**config.mk**
```make
export PLATFORM = ihp-sg13g2
export DESIGN_NAME = spi_cmd_handler
export DESIGN_NICKNAME = d
export VERILOG_FILES = /design/src/rtl/spi_cmd_handler.sv
export SDC_FILE = /design/constraint.sdc
export NUM_CORES = 1
export LEC_CHECK = 0
export BUFFER_PORTS_ARGS = -buffer_cell sg13g2_buf_1
export CAP_MARGIN = 25
export CORE_ASPECT_RATIO = 0.5
export CORE_UTILIZATION = 40
export CTS_CLUSTER_DIAMETER = 150
export CTS_CLUSTER_SIZE = 6
export DETAILED_ROUTE_END_ITERATION = 8
export PLACE_DENSITY = 0.67
export SLEW_MARGIN = 10
export SYNTH_ARGS = -nofsm -noshare
export SYNTH_HDL_FRONTEND = slang
export SYNTH_SLANG_ARGS = --single-unit
```
**constraint.sdc**
```tcl
create_clock -name CLK -period 1.9 [get_ports CLK]
set_input_delay 0.19 -clock CLK [delete_from_list [all_inputs] [get_ports CLK]]
set_output_delay 0.19 -clock CLK [all_outputs]
set_load 0.05 [all_outputs]
```
**src/rtl/spi_cmd_handler.sv**
```systemverilog
// Command decoder behind the SPI slave. It executes register writes and schedules
// 1/2/6-byte replies. It also arms and captures 6-byte long-write frames.
module spi_cmd_handler #(
    parameter logic [23:0] TIMEOUT_CYC = 24'd1000000,
    parameter logic [3:0]  LONG_BYTES  = 4'd6
) (
    input  logic        CLK,
    input  logic        RST,
    input  logic        received,
    input  logic        busy,
    input  logic [15:0] received_data,
    input  logic [47:0] long_dataIN,
    input  logic [15:0] status_in,
    input  logic [47:0] wide_in,
    output logic        send_trigger,
    output logic [47:0] output_data,
    output logic [2:0]  SPI_MSG_TYPE,
    output logic        LongMsgComing,
    output logic [3:0]  InMsgByteCount,
    output logic [63:0] ctrl_regs,
    output logic [47:0] long_out,
    output logic        long_valid,
    output logic [7:0]  err_cnt
);

    typedef enum logic [2:0] {IDLE, REPLY_REQ, REPLY_WAIT, LONG_ARM, LONG_RX} state_t;

    state_t      state, state_nx;
    logic        trig_nx, lmc_nx, lv_nx, err_inc;
    logic [47:0] out_nx, long_nx;
    logic [2:0]  type_nx;
    logic [63:0] regs_nx;
    logic [23:0] cnt, cnt_nx;

    logic [3:0]  op;
    logic [5:0]  bit_base;
    logic [7:0]  data;
    logic        unused_bit11;

    assign op             = received_data[15:12];
    assign bit_base       = {received_data[10:8], 3'b000};
    assign data           = received_data[7:0];
    assign unused_bit11   = received_data[11];
    assign InMsgByteCount = LONG_BYTES;

    always_comb begin
        state_nx = state;
        trig_nx  = send_trigger;
        out_nx   = output_data;
        type_nx  = SPI_MSG_TYPE;
        lmc_nx   = LongMsgComing;
        regs_nx  = ctrl_regs;
        long_nx  = long_out;
        lv_nx    = 1'b0;
        cnt_nx   = cnt;
        err_inc  = 1'b0;
        case (state)
            IDLE: if (received) begin
                case (op)
                    4'd1: regs_nx[bit_base +: 8] = data;
                    4'd2: begin
                        out_nx   = {40'b0, ctrl_regs[bit_base +: 8]};
                        type_nx  = 3'b001;
                        trig_nx  = 1'b1;
                        state_nx = REPLY_REQ;
                    end
                    4'd3: begin
                        out_nx   = {32'b0, status_in};
                        type_nx  = 3'b010;
                        trig_nx  = 1'b1;
                        state_nx = REPLY_REQ;
                    end
                    4'd4: begin
                        out_nx   = wide_in;
                        type_nx  = 3'b110;
                        trig_nx  = 1'b1;
                        state_nx = REPLY_REQ;
                    end
                    4'd5: begin
                        lmc_nx   = 1'b1;
                        cnt_nx   = '0;
                        state_nx = LONG_ARM;
                    end
                    default: err_inc = 1'b1;
                endcase
            end
            REPLY_REQ: begin
                if (received) err_inc = 1'b1;
                if (busy) begin
                    trig_nx  = 1'b0;
                    state_nx = REPLY_WAIT;
                end
            end
            // Slave may still show busy for a cycle after finishing; wait it out.
            REPLY_WAIT: begin
                if (received) err_inc = 1'b1;
                if (!busy) state_nx = IDLE;
            end
            LONG_ARM: begin
                if (received) err_inc = 1'b1;
                if (busy) begin
                    state_nx = LONG_RX;
                end else if (cnt == TIMEOUT_CYC - 24'd1) begin
                    lmc_nx   = 1'b0;
                    err_inc  = 1'b1;
                    state_nx = IDLE;
                end else begin
                    cnt_nx = cnt + 24'd1;
                end
            end
            LONG_RX: if (received) begin
                long_nx  = long_dataIN;
                lv_nx    = 1'b1;
                lmc_nx   = 1'b0;
                state_nx = IDLE;
            end
            default: state_nx = IDLE;
        endcase
    end

    always_ff @(posedge CLK) begin
        if (RST) begin
            state         <= IDLE;
            send_trigger  <= 1'b0;
            output_data   <= '0;
            SPI_MSG_TYPE  <= 3'b010;
            LongMsgComing <= 1'b0;
            ctrl_regs     <= '0;
            long_out      <= '0;
            long_valid    <= 1'b0;
            err_cnt       <= '0;
            cnt           <= '0;
        end else begin
            state         <= state_nx;
            send_trigger  <= trig_nx;
            output_data   <= out_nx;
            SPI_MSG_TYPE  <= type_nx;
            LongMsgComing <= lmc_nx;
            ctrl_regs     <= regs_nx;
            long_out      <= long_nx;
            long_valid    <= lv_nx;
            cnt           <= cnt_nx;
            if (err_inc && err_cnt != 8'hFF) err_cnt <= err_cnt + 8'd1;
        end
    end

endmodule

```
==> results of run 1 <==
## flip-flops by register name, summed over array words and instances, names as in the netlist
register,count
LongMsgComing,1
state,3
output_data,48
SPI_MSG_TYPE,3
long_valid,1
long_out,48
ctrl_regs,64
err_cnt,8
cnt,24
send_trigger,1
## final timing paths
path	to	slack, ns	cells after the start
hold / removal	long_out[19]	0.1	3
setup reg to reg	cnt[4]	0.22	7
hold reg to reg	long_out[11]	0.29	2
setup / recovery	cnt[4]	0.22	7
## kinds of logic after synthesis
logic type / count (synthesis) / synth area share
compound gates: 183 / 0.1012
xor+xnor: 21 / 0.01692
buf+inv: 112 / 0.05620
flops: 201 / 0.5466
mux: 48 / 0.06607
other cells: 2 / 0.0008057
simple gates: 446 / 0.2122
## through the flow
stage | area (um2) | utilization | power [mW] | hold WS [ns]
2_1_floorplan | 19490 | - | 6.245 | 0.2958
3_3_place_gp | 21590 | 0.4889 | 6.401 | 0.2846
3_5_place_dp | 21590 | 0.4889 | 6.411 | 0.2890
4_1_cts | 23830 | 0.5397 | 11.71 | 0.06723
5_1_grt | 23830 | 0.5397 | 11.95 | 0.06091
6_report | 23830 | 0.5397 | 11.66 | 0.09751
## cells in the final DEF (no fill, tap or decap), types with 13 or more instances in the layout
master,instances
buf_1,410
tiehi,203
dfrbpq_1,201
nand2_1,171
a21oi_1,114
nor2_1,84
buf_16,49
nand3_1,34
nand2b_1,33
a22oi_1,33
mux2_1,32
and2_1,29
nor3_1,21
nand4_1,16
o21ai_1,16
a221oi_1,16
mux4_1,16
xor2_1,15
nor2b_1,13
## worst min-delay path, cell delays in order
cell and delay [ns]:
buf_1 0.05, nand2_1 0.03, a21oi_1 0.05
## area by class of cell
type	count	area share
Multi-Input combinational cell	698	0.2997
Sequential cell	201	0.4132
Clock buffer	50	0.09425
Inverter	13	0.003045
Tie cell	205	0.06243
Timing Repair Buffer	416	0.1274
## power by group
group | internal (mW) | switching, mW
clock network | 3.78 | 1.51
registers | 5.81 | 0.0249
logic | 0.176 | 0.371
total | 9.76 | 1.90
## routing by layer
| layer | track usage | part of all wire | wire length (um) | vias to the layer above |
|---|---|---|---|---|
| Metal1 | - | - | - | 4576 |
| Metal2 | 0.2571 | 0.60 | 26470 | 4048 |
| Metal3 | 0.1198 | 0.36 | 16070 | 238 |
| Metal4 | 0.001825 | 0.036 | 1572 | 0 |
| Metal5 | 0 | 0 | 0 | - |
==> qor.txt, run 1 <==
clock sinks = 201
Fillers = 2471
Total Routing Usage GR = 0.09068
min Tclk post-route = 1.680 ns
drt total wl = 44120 um
Max VDD drop = 10840 uV
post-cts sizing count = 0
CTS Buf Count = 43
CTS Root Cell = buf_16
DP Cell Count = 1533
Multi-input gate area = 0.007143 mm2
clock latency on the worst-skew pair = 0.26 ns
Slew @ Worst Pin = 0.4709 ns
FF-to-FF Start = cnt[16]
first-pass GRT wire length = 65440 um
Worst path max stage delay = 0.41 ns
RSZ-0062 raised after global routing = no
Tap Count = 0
initial core utilization = 0.4080
ant diodes = 0
max_cap viols = 0
worst-path cell with the longest stage delay = nand4_1
Top FF cell, synth = dfrbpq_1
most frequent cell after synthesis = dfrbpq_1
post-route ant nets = 0
delay-heaviest family, CP = simple AND/OR/NAND/NOR gates
Total Die Area = 0.06202 mm2
fin crit share = 0.8841
max-fanout violation count = 0
pre-CTS WS = 0.3073 ns
vias in the first global route = 8742
crit path DAT = 1.81 ns
Die Y = 185.1 um
count of state elements after synthesis = 201
CP Buf/Inv Count = 1
final instance count without filler cells = 1583
Hold Fails Final Rpt = 0
Area contributors post-synth = dfrbpq_1 (55%), nand2_1 (6.9%), a21oi_1 (5.7%)
Die X = 335.1 um
commonest cells in the netlist = dfrbpq_1 (201), nand2_1 (171), a21oi_1 (114)
nets = 1710
CP startpoint = cnt[16]
Cell Area, Synth = 0.01802 mm2
Max FO, Critical Path = 8
Synth cell types = 40
largest net degree at the start of global routing = 9
Syn Area/Cell = 17.79 um2
cts hold-fix bufs = 0
area of the core = 0.04416 mm2
Setup Buffers After CTS = 0
leading area contributor after synthesis = dfrbpq_1
status = finished clean
Placer Congestion = 0.5135
critical path endpoint category = flop
H-tree depth = 3
CTS tree = built
Max Root-Sink Buffers = 3
# IOs = 310
Port Buffers = 304
Worst Hold Launch = long_dataIN[19]
Worst Path Required = 2.03 ns
Reg area = 0.009847 mm2
LEAKAGE = 1396 nW
Power Density = 489.4 mW/mm2
Setup Viol. Count Final = 0
global route overflow = 0
initial antenna violation count = 0
Area Growth Syn to Fin = 32.28%
Fmax achieved = 595.3 MHz
Post-Synthesis Cells = 1013
Critical Path Start Type = flop
share of layout cells above drive strength 1 = 0.04991
crit-path cells = and4_1 > and4_1 > nand4_1 > buf_1 > nand4_1 > xor2_1 > nor2_1
Slew HR = 0.8122
Final WS setup = 0.2203 ns
Tightest Hold Check Type = input pin to flop
Pre-antenna DRT Iters = 4
Worst Skew = 0.004799 ns
post-synth top area share = 0.5466
Setup CP Type = flop to flop
vias = 8862
initial DRC count = 510
Final TNS setup = 0 ns
DR vias/cell = 5.598
Site Rows = 39
Max Slew Vio Count = 0
Final HPWL DP = 35900 um
clock-pin slew on the worst setup and hold paths = 0.02 ns
Yosys warning count = 1
DRC = 0
sequential fraction of the synthesis area = 0.5466
Routed wire per std cell = 27.87 um
Note: power is estimated with default switching activity, not from simulation.
==> run 2: changes to the inputs <==
CTS_BUF_LIST = sg13g2_buf_16   (was unset)
==> run 2 against run 1 <==
Via count fell by 0.12%; hold slack about the same; setup slack improved by 0.023 ns; sequential power hardly changed; maximum frequency is 1.4% higher; critical path type unchanged; largest cell class unchanged.
==> qor.txt, run 2 (same netlist as run 1, synthesis figures left out) <==
Largest Register = ctrl_regs (unchanged)
CTS tree = built (unchanged)
Net Switching = 1.899 mW (was 1.902 mW)
Int Power = 9.727 mW (was 9.760 mW)
routed wire length on Metal3 = 16090 um (was 16070 um)
DRC = 0 (unchanged)
initial antenna violation count = 0 (unchanged)
DR vias/cell = 5.591 (was 5.598)
CP Buf/Inv Count = 1 (unchanged)
Max VDD drop = 10820 uV (was 10840 uV)
min Tclk post-route = 1.657 ns (was 1.680 ns)
Tap Count = 0 (unchanged)
Critical Path Start Type = flop (unchanged)
post-route ant nets = 0 (unchanged)
max_cap viols = 0 (unchanged)
Worst Skew = 0.004776 ns (was 0.004799 ns)
fin crit share = 0.8722 (was 0.8841)
Slew @ Worst Pin = 0.4522 ns (was 0.4709 ns)
switching share of total power = 0.1633 (was 0.1631)
share of layout cells above drive strength 1 = 0.04991 (unchanged)
Routed wire per std cell = 27.87 um (unchanged)
Total Die Area = 0.06202 mm2 (unchanged)
Worst path max stage delay = 0.40 ns (was 0.41 ns)
vias = 8851 (was 8862)
flip-flop count of the largest register after layout = 64 (unchanged)
# IOs = 310 (unchanged)
commonest non-fill, non-tap cell in the layout = buf_1 (unchanged)
Port Buffers = 304 (unchanged)
Max FO, Critical Path = 8 (unchanged)
vias in the first global route = 8746 (was 8742)
post-cts sizing count = 0 (unchanged)
most frequent cells in the layout = buf_1 (410), tiehi (203), dfrbpq_1 (201) (unchanged)
H-tree depth = 3 (unchanged)
Final HPWL DP = 35900 um (unchanged)
CTS Root Cell = buf_16 (unchanged)
Multi-input gate area = 0.007143 mm2 (unchanged)
Metal2 wire length = 26380 um (was 26470 um)
Max Root-Sink Buffers = 3 (unchanged)
area of the core = 0.04416 mm2 (unchanged)
Max Slew Vio Count = 0 (unchanged)
cts hold-fix bufs = 0 (unchanged)
clock latency on the worst-skew pair = 0.26 ns (about the same)
Setup CP Type = flop to flop (unchanged)
CTS Buf Count = 43 (unchanged)
final design utilization = 0.5394 (was 0.5397)
sequential power share = 0.501 (was 0.500)
worst-path cell with the longest stage delay = nand4_1 (unchanged)
initial DRC count = 505 (was 510)
initial core utilization = 0.4080 (unchanged)
Tightest Hold Check Type = input pin to flop (unchanged)
clock-pin slew on the worst setup and hold paths = 0.02 ns (about the same)
Detail Route Metal4 WL = 1649 um (was 1572 um)
ant diodes = 0 (unchanged)
global route overflow = 0 (unchanged)
Setup Buffers After CTS = 0 (unchanged)
Setup Viol. Count Final = 0 (unchanged)
Die Y = 185.1 um (unchanged)
delay-heaviest family, CP = simple AND/OR/NAND/NOR gates (unchanged)
Pre-antenna DRT Iters = 6 (was 4)
Power Density = 488.2 mW/mm2 (was 489.4 mW/mm2)
Area Growth Syn to Fin = 32.21% (was 32.28%)
Logic pwr share = 0.047 (about the same)
Fmax achieved = 603.4 MHz (was 595.3 MHz)
Pwr Total = 11.63 mW (was 11.66 mW)
RSZ-0062 raised after global routing = no (unchanged)
top flop regs = ctrl_regs: 64 flops, long_out: 48 flops, output_data: 48 flops (unchanged)
max-fanout violation count = 0 (unchanged)
crit path DAT = 1.79 ns (was 1.81 ns)
drt total wl = 44120 um (unchanged)
clock group share of total power = 0.452 (was 0.453)
status = finished clean (unchanged)
largest net degree at the start of global routing = 9 (unchanged)
Worst Path Required = 2.03 ns (about the same)
crit-path cells = and4_1 > and4_1 > nand4_1 > buf_1 > nand4_1 > xor2_1 > nor2_1 (unchanged)
Site Rows = 39 (unchanged)
Slew HR = 0.8197 (was 0.8122)
Reg area = 0.009847 mm2 (unchanged)
clock sinks = 201 (unchanged)
Die X = 335.1 um (unchanged)
Fillers = 2471 (unchanged)
Placer Congestion = 0.5135 (unchanged)
critical path endpoint category = flop (unchanged)
Hold Fails Final Rpt = 0 (unchanged)
LEAKAGE = 1397 nW (was 1396 nW)
first-pass GRT wire length = 65440 um (unchanged)
Final TNS setup = 0 ns (unchanged)
Total Routing Usage GR = 0.09068 (unchanged)
nets = 1710 (unchanged)
## run 2: cell count changes in the layout (fill, tap and decap cells not counted)
cell   before  now
buf_8       1    0
inv_4       0    1
## run 2: metal layers
metal / track usage / share of wire / up-vias
Metal2: 0.2571 / 0.60 / 4062
Metal3: 0.1198 / 0.36 / 213
Metal5: 0 / 0 / -
Metal4: 0.001825 / 0.037 / 0
Metal1: - / - / 4576
## run 2: path summary, 6_finish.rpt
check / start / to / slack (ns) / cells past startpoint
setup reg to reg: cnt[16] / cnt[4] / 0.24 / 7
setup / recovery: cnt[16] / cnt[4] / 0.24 / 7
hold / removal: long_dataIN[19] / long_out[19] / 0.1 / 3
hold reg to reg: long_out[11] / long_out[11] / 0.29 / 2
## run 2: worst register-to-register path: cells and delay by family, from the launching register on
kind / cells / stage delay, ns
xor+xnor: 1 / 0.13
flops: 1 / 0.23
simple gates: 5 / 0.97
buf+inv: 1 / 0.20
## run 2: area by class of cell
class                   instances  area share
tie cells                     205     0.06246
inverters                      13    0.003047
multi-input cells             698      0.2999
clock buffers                  49     0.09331
clock inverters                 1   0.0004570
flip-flops and latches        201      0.4134
repair buffers                416      0.1274
## run 2: power groups by stage
stage               registers, mW  logic (mW)  clock network (mW)
CTS                          5.83       0.540                5.31
floorplan                    5.94       0.309                   0
global placement             5.87       0.531                   0
finish                       5.83       0.547                5.25
detailed placement           5.87       0.538                   0
global route                 5.83       0.599                5.49
## run 2: metrics by stage
stage / instances / hold WS (ns) / worst slack (ns) / cell area (um2)
3_5_place_dp: 1533 / 0.2890 / 0.3073 / 21590
3_3_place_gp: 1533 / 0.2846 / 0.3660 / 21590
2_1_floorplan: 1216 / 0.2958 / 0.4965 / 19490
5_1_grt: 1583 / 0.06091 / 0.07032 / 23820
6_report: 1583 / 0.09765 / 0.2429 / 23820
4_1_cts: 1583 / 0.06723 / 0.2736 / 23820
==> run 3: changes to the inputs <==
--- a/config.mk
+++ b/config.mk
@@ -14,4 +14,5 @@
 export CTS_CLUSTER_SIZE = 6
 export DETAILED_ROUTE_END_ITERATION = 8
+export HOLD_SLACK_MARGIN = 0.08
 export PLACE_DENSITY = 0.67
 export SLEW_MARGIN = 10
==> constraint.sdc (replaced) <==
create_clock -name CLK -period 1.9 [get_ports CLK]
set_input_delay 0.19 -clock CLK [delete_from_list [all_inputs] [get_ports CLK]]
set_output_delay 0.19 -clock CLK [all_outputs]
set_load 0.1 [all_outputs]
==> run 3 against run 2 <==
Via count increased by 1.2%; hold slack improved by 0.0058 ns; die area unchanged; sequential power hardly changed; non-clock buffer count is 17 higher; register-to-register slack barely moved; setup slack worse by 0.0089 ns; combinational power is 20% higher; final area increased by 1.2%; maximum frequency is 0.53% lower; sequential cell count unchanged; largest power group unchanged; highest routed layer is now Metal5.
==> qor.txt, run 3 (same netlist as run 1, synthesis figures left out) <==
Setup crit end = cnt[4] (unchanged)
Max Root-Sink Buffers = 3 (unchanged)
Pre-antenna DRT Iters = 5 (was 6)
nets = 1727 (was 1710)
area of the core = 0.04416 mm2 (unchanged)
Area Growth Syn to Fin = 33.75% (was 32.21%)
vias in the first global route = 8813 (was 8746)
Max Slew Vio Count = 0 (unchanged)
most frequent cells in the layout = buf_1 (410), tiehi (203), dfrbpq_1 (201) (unchanged)
crit-path cells = and4_1 > and4_1 > nand4_1 > buf_1 > nand4_1 > xor2_1 > nor2_1 (unchanged)
Port Buffers = 304 (unchanged)
Fillers = 2440 (was 2471)
RSZ-0062 raised after global routing = no (unchanged)
critical path endpoint category = flop (unchanged)
cts hold-fix bufs = 14 (was 0)
flip-flop count of the largest register after layout = 64 (unchanged)
final design utilization = 0.5457 (was 0.5394)
CP Buf/Inv Count = 1 (unchanged)
LEAKAGE = 1388 nW (was 1397 nW)
crit path DAT = 1.80 ns (was 1.79 ns)
clock sinks = 201 (unchanged)
Site Rows = 39 (unchanged)
Max VDD drop = 10810 uV (was 10820 uV)
Total Die Area = 0.06202 mm2 (unchanged)
Slew @ Worst Pin = 0.4929 ns (was 0.4522 ns)
initial DRC count = 469 (was 505)
Routed wire per std cell = 27.78 um (was 27.87 um)
Power Density = 487.4 mW/mm2 (was 488.2 mW/mm2)
FF-to-FF Start = cnt[16] (unchanged)
vias = 8960 (was 8851)
fin crit share = 0.8769 (was 0.8722)
Critical Path Start Type = flop (unchanged)
r2r worst-path depth = 7 (unchanged)
Die X = 335.1 um (unchanged)
Worst Skew = 0.005004 ns (was 0.004776 ns)
Setup Viol. Count Final = 0 (unchanged)
Setup Buffers After CTS = 0 (unchanged)
ant diodes = 0 (unchanged)
commonest non-fill, non-tap cell in the layout = buf_1 (unchanged)
Pwr Total = 11.75 mW (was 11.63 mW)
status = finished clean (unchanged)
H-tree depth = 3 (unchanged)
post-cts sizing count = 0 (unchanged)
Worst path max stage delay = 0.41 ns (was 0.40 ns)
Multi-input gate area = 0.007143 mm2 (unchanged)
drt total wl = 44450 um (was 44120 um)
DRC = 0 (unchanged)
Max FO, Critical Path = 8 (unchanged)
clock-pin slew on the worst setup and hold paths = 0.02 ns (about the same)
Total Routing Usage GR = 0.09141 (was 0.09068)
min Tclk post-route = 1.666 ns (was 1.657 ns)
DR vias/cell = 5.600 (was 5.591)
stages on the worst setup path = 7 (unchanged)
pre-CTS WS = 0.3073 ns (unchanged)
Setup CP Type = flop to flop (unchanged)
largest net degree at the start of global routing = 9 (unchanged)
# IOs = 310 (unchanged)
R2R Setup Slk = 0.23 ns (was 0.24 ns)
Fmax achieved = 600.2 MHz (was 603.4 MHz)
Placer Congestion = 0.5135 (unchanged)
Worst Path Required = 2.03 ns (about the same)
Final TNS setup = 0 ns (unchanged)
CTS Buf Count = 43 (unchanged)
CTS Root Cell = buf_16 (unchanged)
top flop regs = ctrl_regs: 64 flops, long_out: 48 flops, output_data: 48 flops (unchanged)
Final WS setup = 0.2340 ns (was 0.2429 ns)
max_cap viols = 0 (unchanged)
clock latency on the worst-skew pair = 0.26 ns (about the same)
Hold Fails Final Rpt = 0 (unchanged)
Tightest Hold Check Type = input pin to flop (unchanged)
Die Y = 185.1 um (unchanged)
initial core utilization = 0.4080 (unchanged)
CP startpoint = cnt[16] (unchanged)
post-route ant nets = 0 (unchanged)
first-pass GRT wire length = 66020 um (was 65440 um)
global route overflow = 0 (unchanged)
Final HPWL DP = 35900 um (unchanged)
Slew HR = 0.8034 (was 0.8197)
max-fanout violation count = 0 (unchanged)
worst-path cell with the longest stage delay = nand4_1 (unchanged)
initial antenna violation count = 0 (unchanged)
delay-heaviest family, CP = simple AND/OR/NAND/NOR gates (unchanged)
Largest Register = ctrl_regs (unchanged)
Hold WS = 0.1035 ns (was 0.09765 ns)
Tap Count = 0 (unchanged)
CTS tree = built (unchanged)
R2R Path End = cnt[4] (unchanged)
share of layout cells above drive strength 1 = 0.04938 (was 0.04991)
Reg area = 0.009847 mm2 (unchanged)
run 3: changes by cell type in the layout (fill, tap and decap cells not counted), sizes merged:
cell	before	now
dlygate4sd3	0	17
run 3: worst register-to-register path: stages (launching register included):
cell and delay, ns:
dfrbpq_1 0.23, and4_1 0.24, and4_1 0.20, nand4_1 0.41
buf_1 0.20, nand4_1 0.09, xor2_1 0.13, nor2_1 0.05
run 3: worst min path at each step:
stage / end / depth (start not counted) / slack (ns) / startpoint
after floorplan: long_out[0] / 2 / 0.30 / long_dataIN[0]
after global placement: long_out[11] / 2 / 0.28 / long_out[11]
after detailed placement: long_out[3] / 2 / 0.29 / long_out[3]
after CTS: long_out[32] / 3 / 0.08 / long_dataIN[32]
after global routing: long_out[18] / 3 / 0.08 / long_dataIN[18]
final: long_out[44] / 3 / 0.10 / long_dataIN[44]
run 3: layer usage:
| metal | wire, um | GRT usage |
|---|---|---|
| Metal2 | 26560 | 0.2594 |
| Metal3 | 16050 | 0.1202 |
| Metal4 | 1822 | 0.002316 |
| Metal5 | 16 | 0 |
run 3: metrics by stage:
step	std cells	cell area, um2
finish	1600	24100
global route	1600	24100
CTS	1597	24050
detailed placement	1533	21590
global placement	1533	21590
floorplan	1216	19490
run 3: final cells by class:
type / instances / area share
inverters: 13 / 0.003012
flip-flops and latches: 201 / 0.4086
multi-input cells: 698 / 0.2964
repair buffers: 433 / 0.1375
clock inverters: 1 / 0.0004518
tie cells: 205 / 0.06174
clock buffers: 49 / 0.09224
run 3: power by group:
part	switching (mW)	internal [mW]
clock	1.51	3.75
sequential	0.0246	5.81
combinational	0.460	0.195
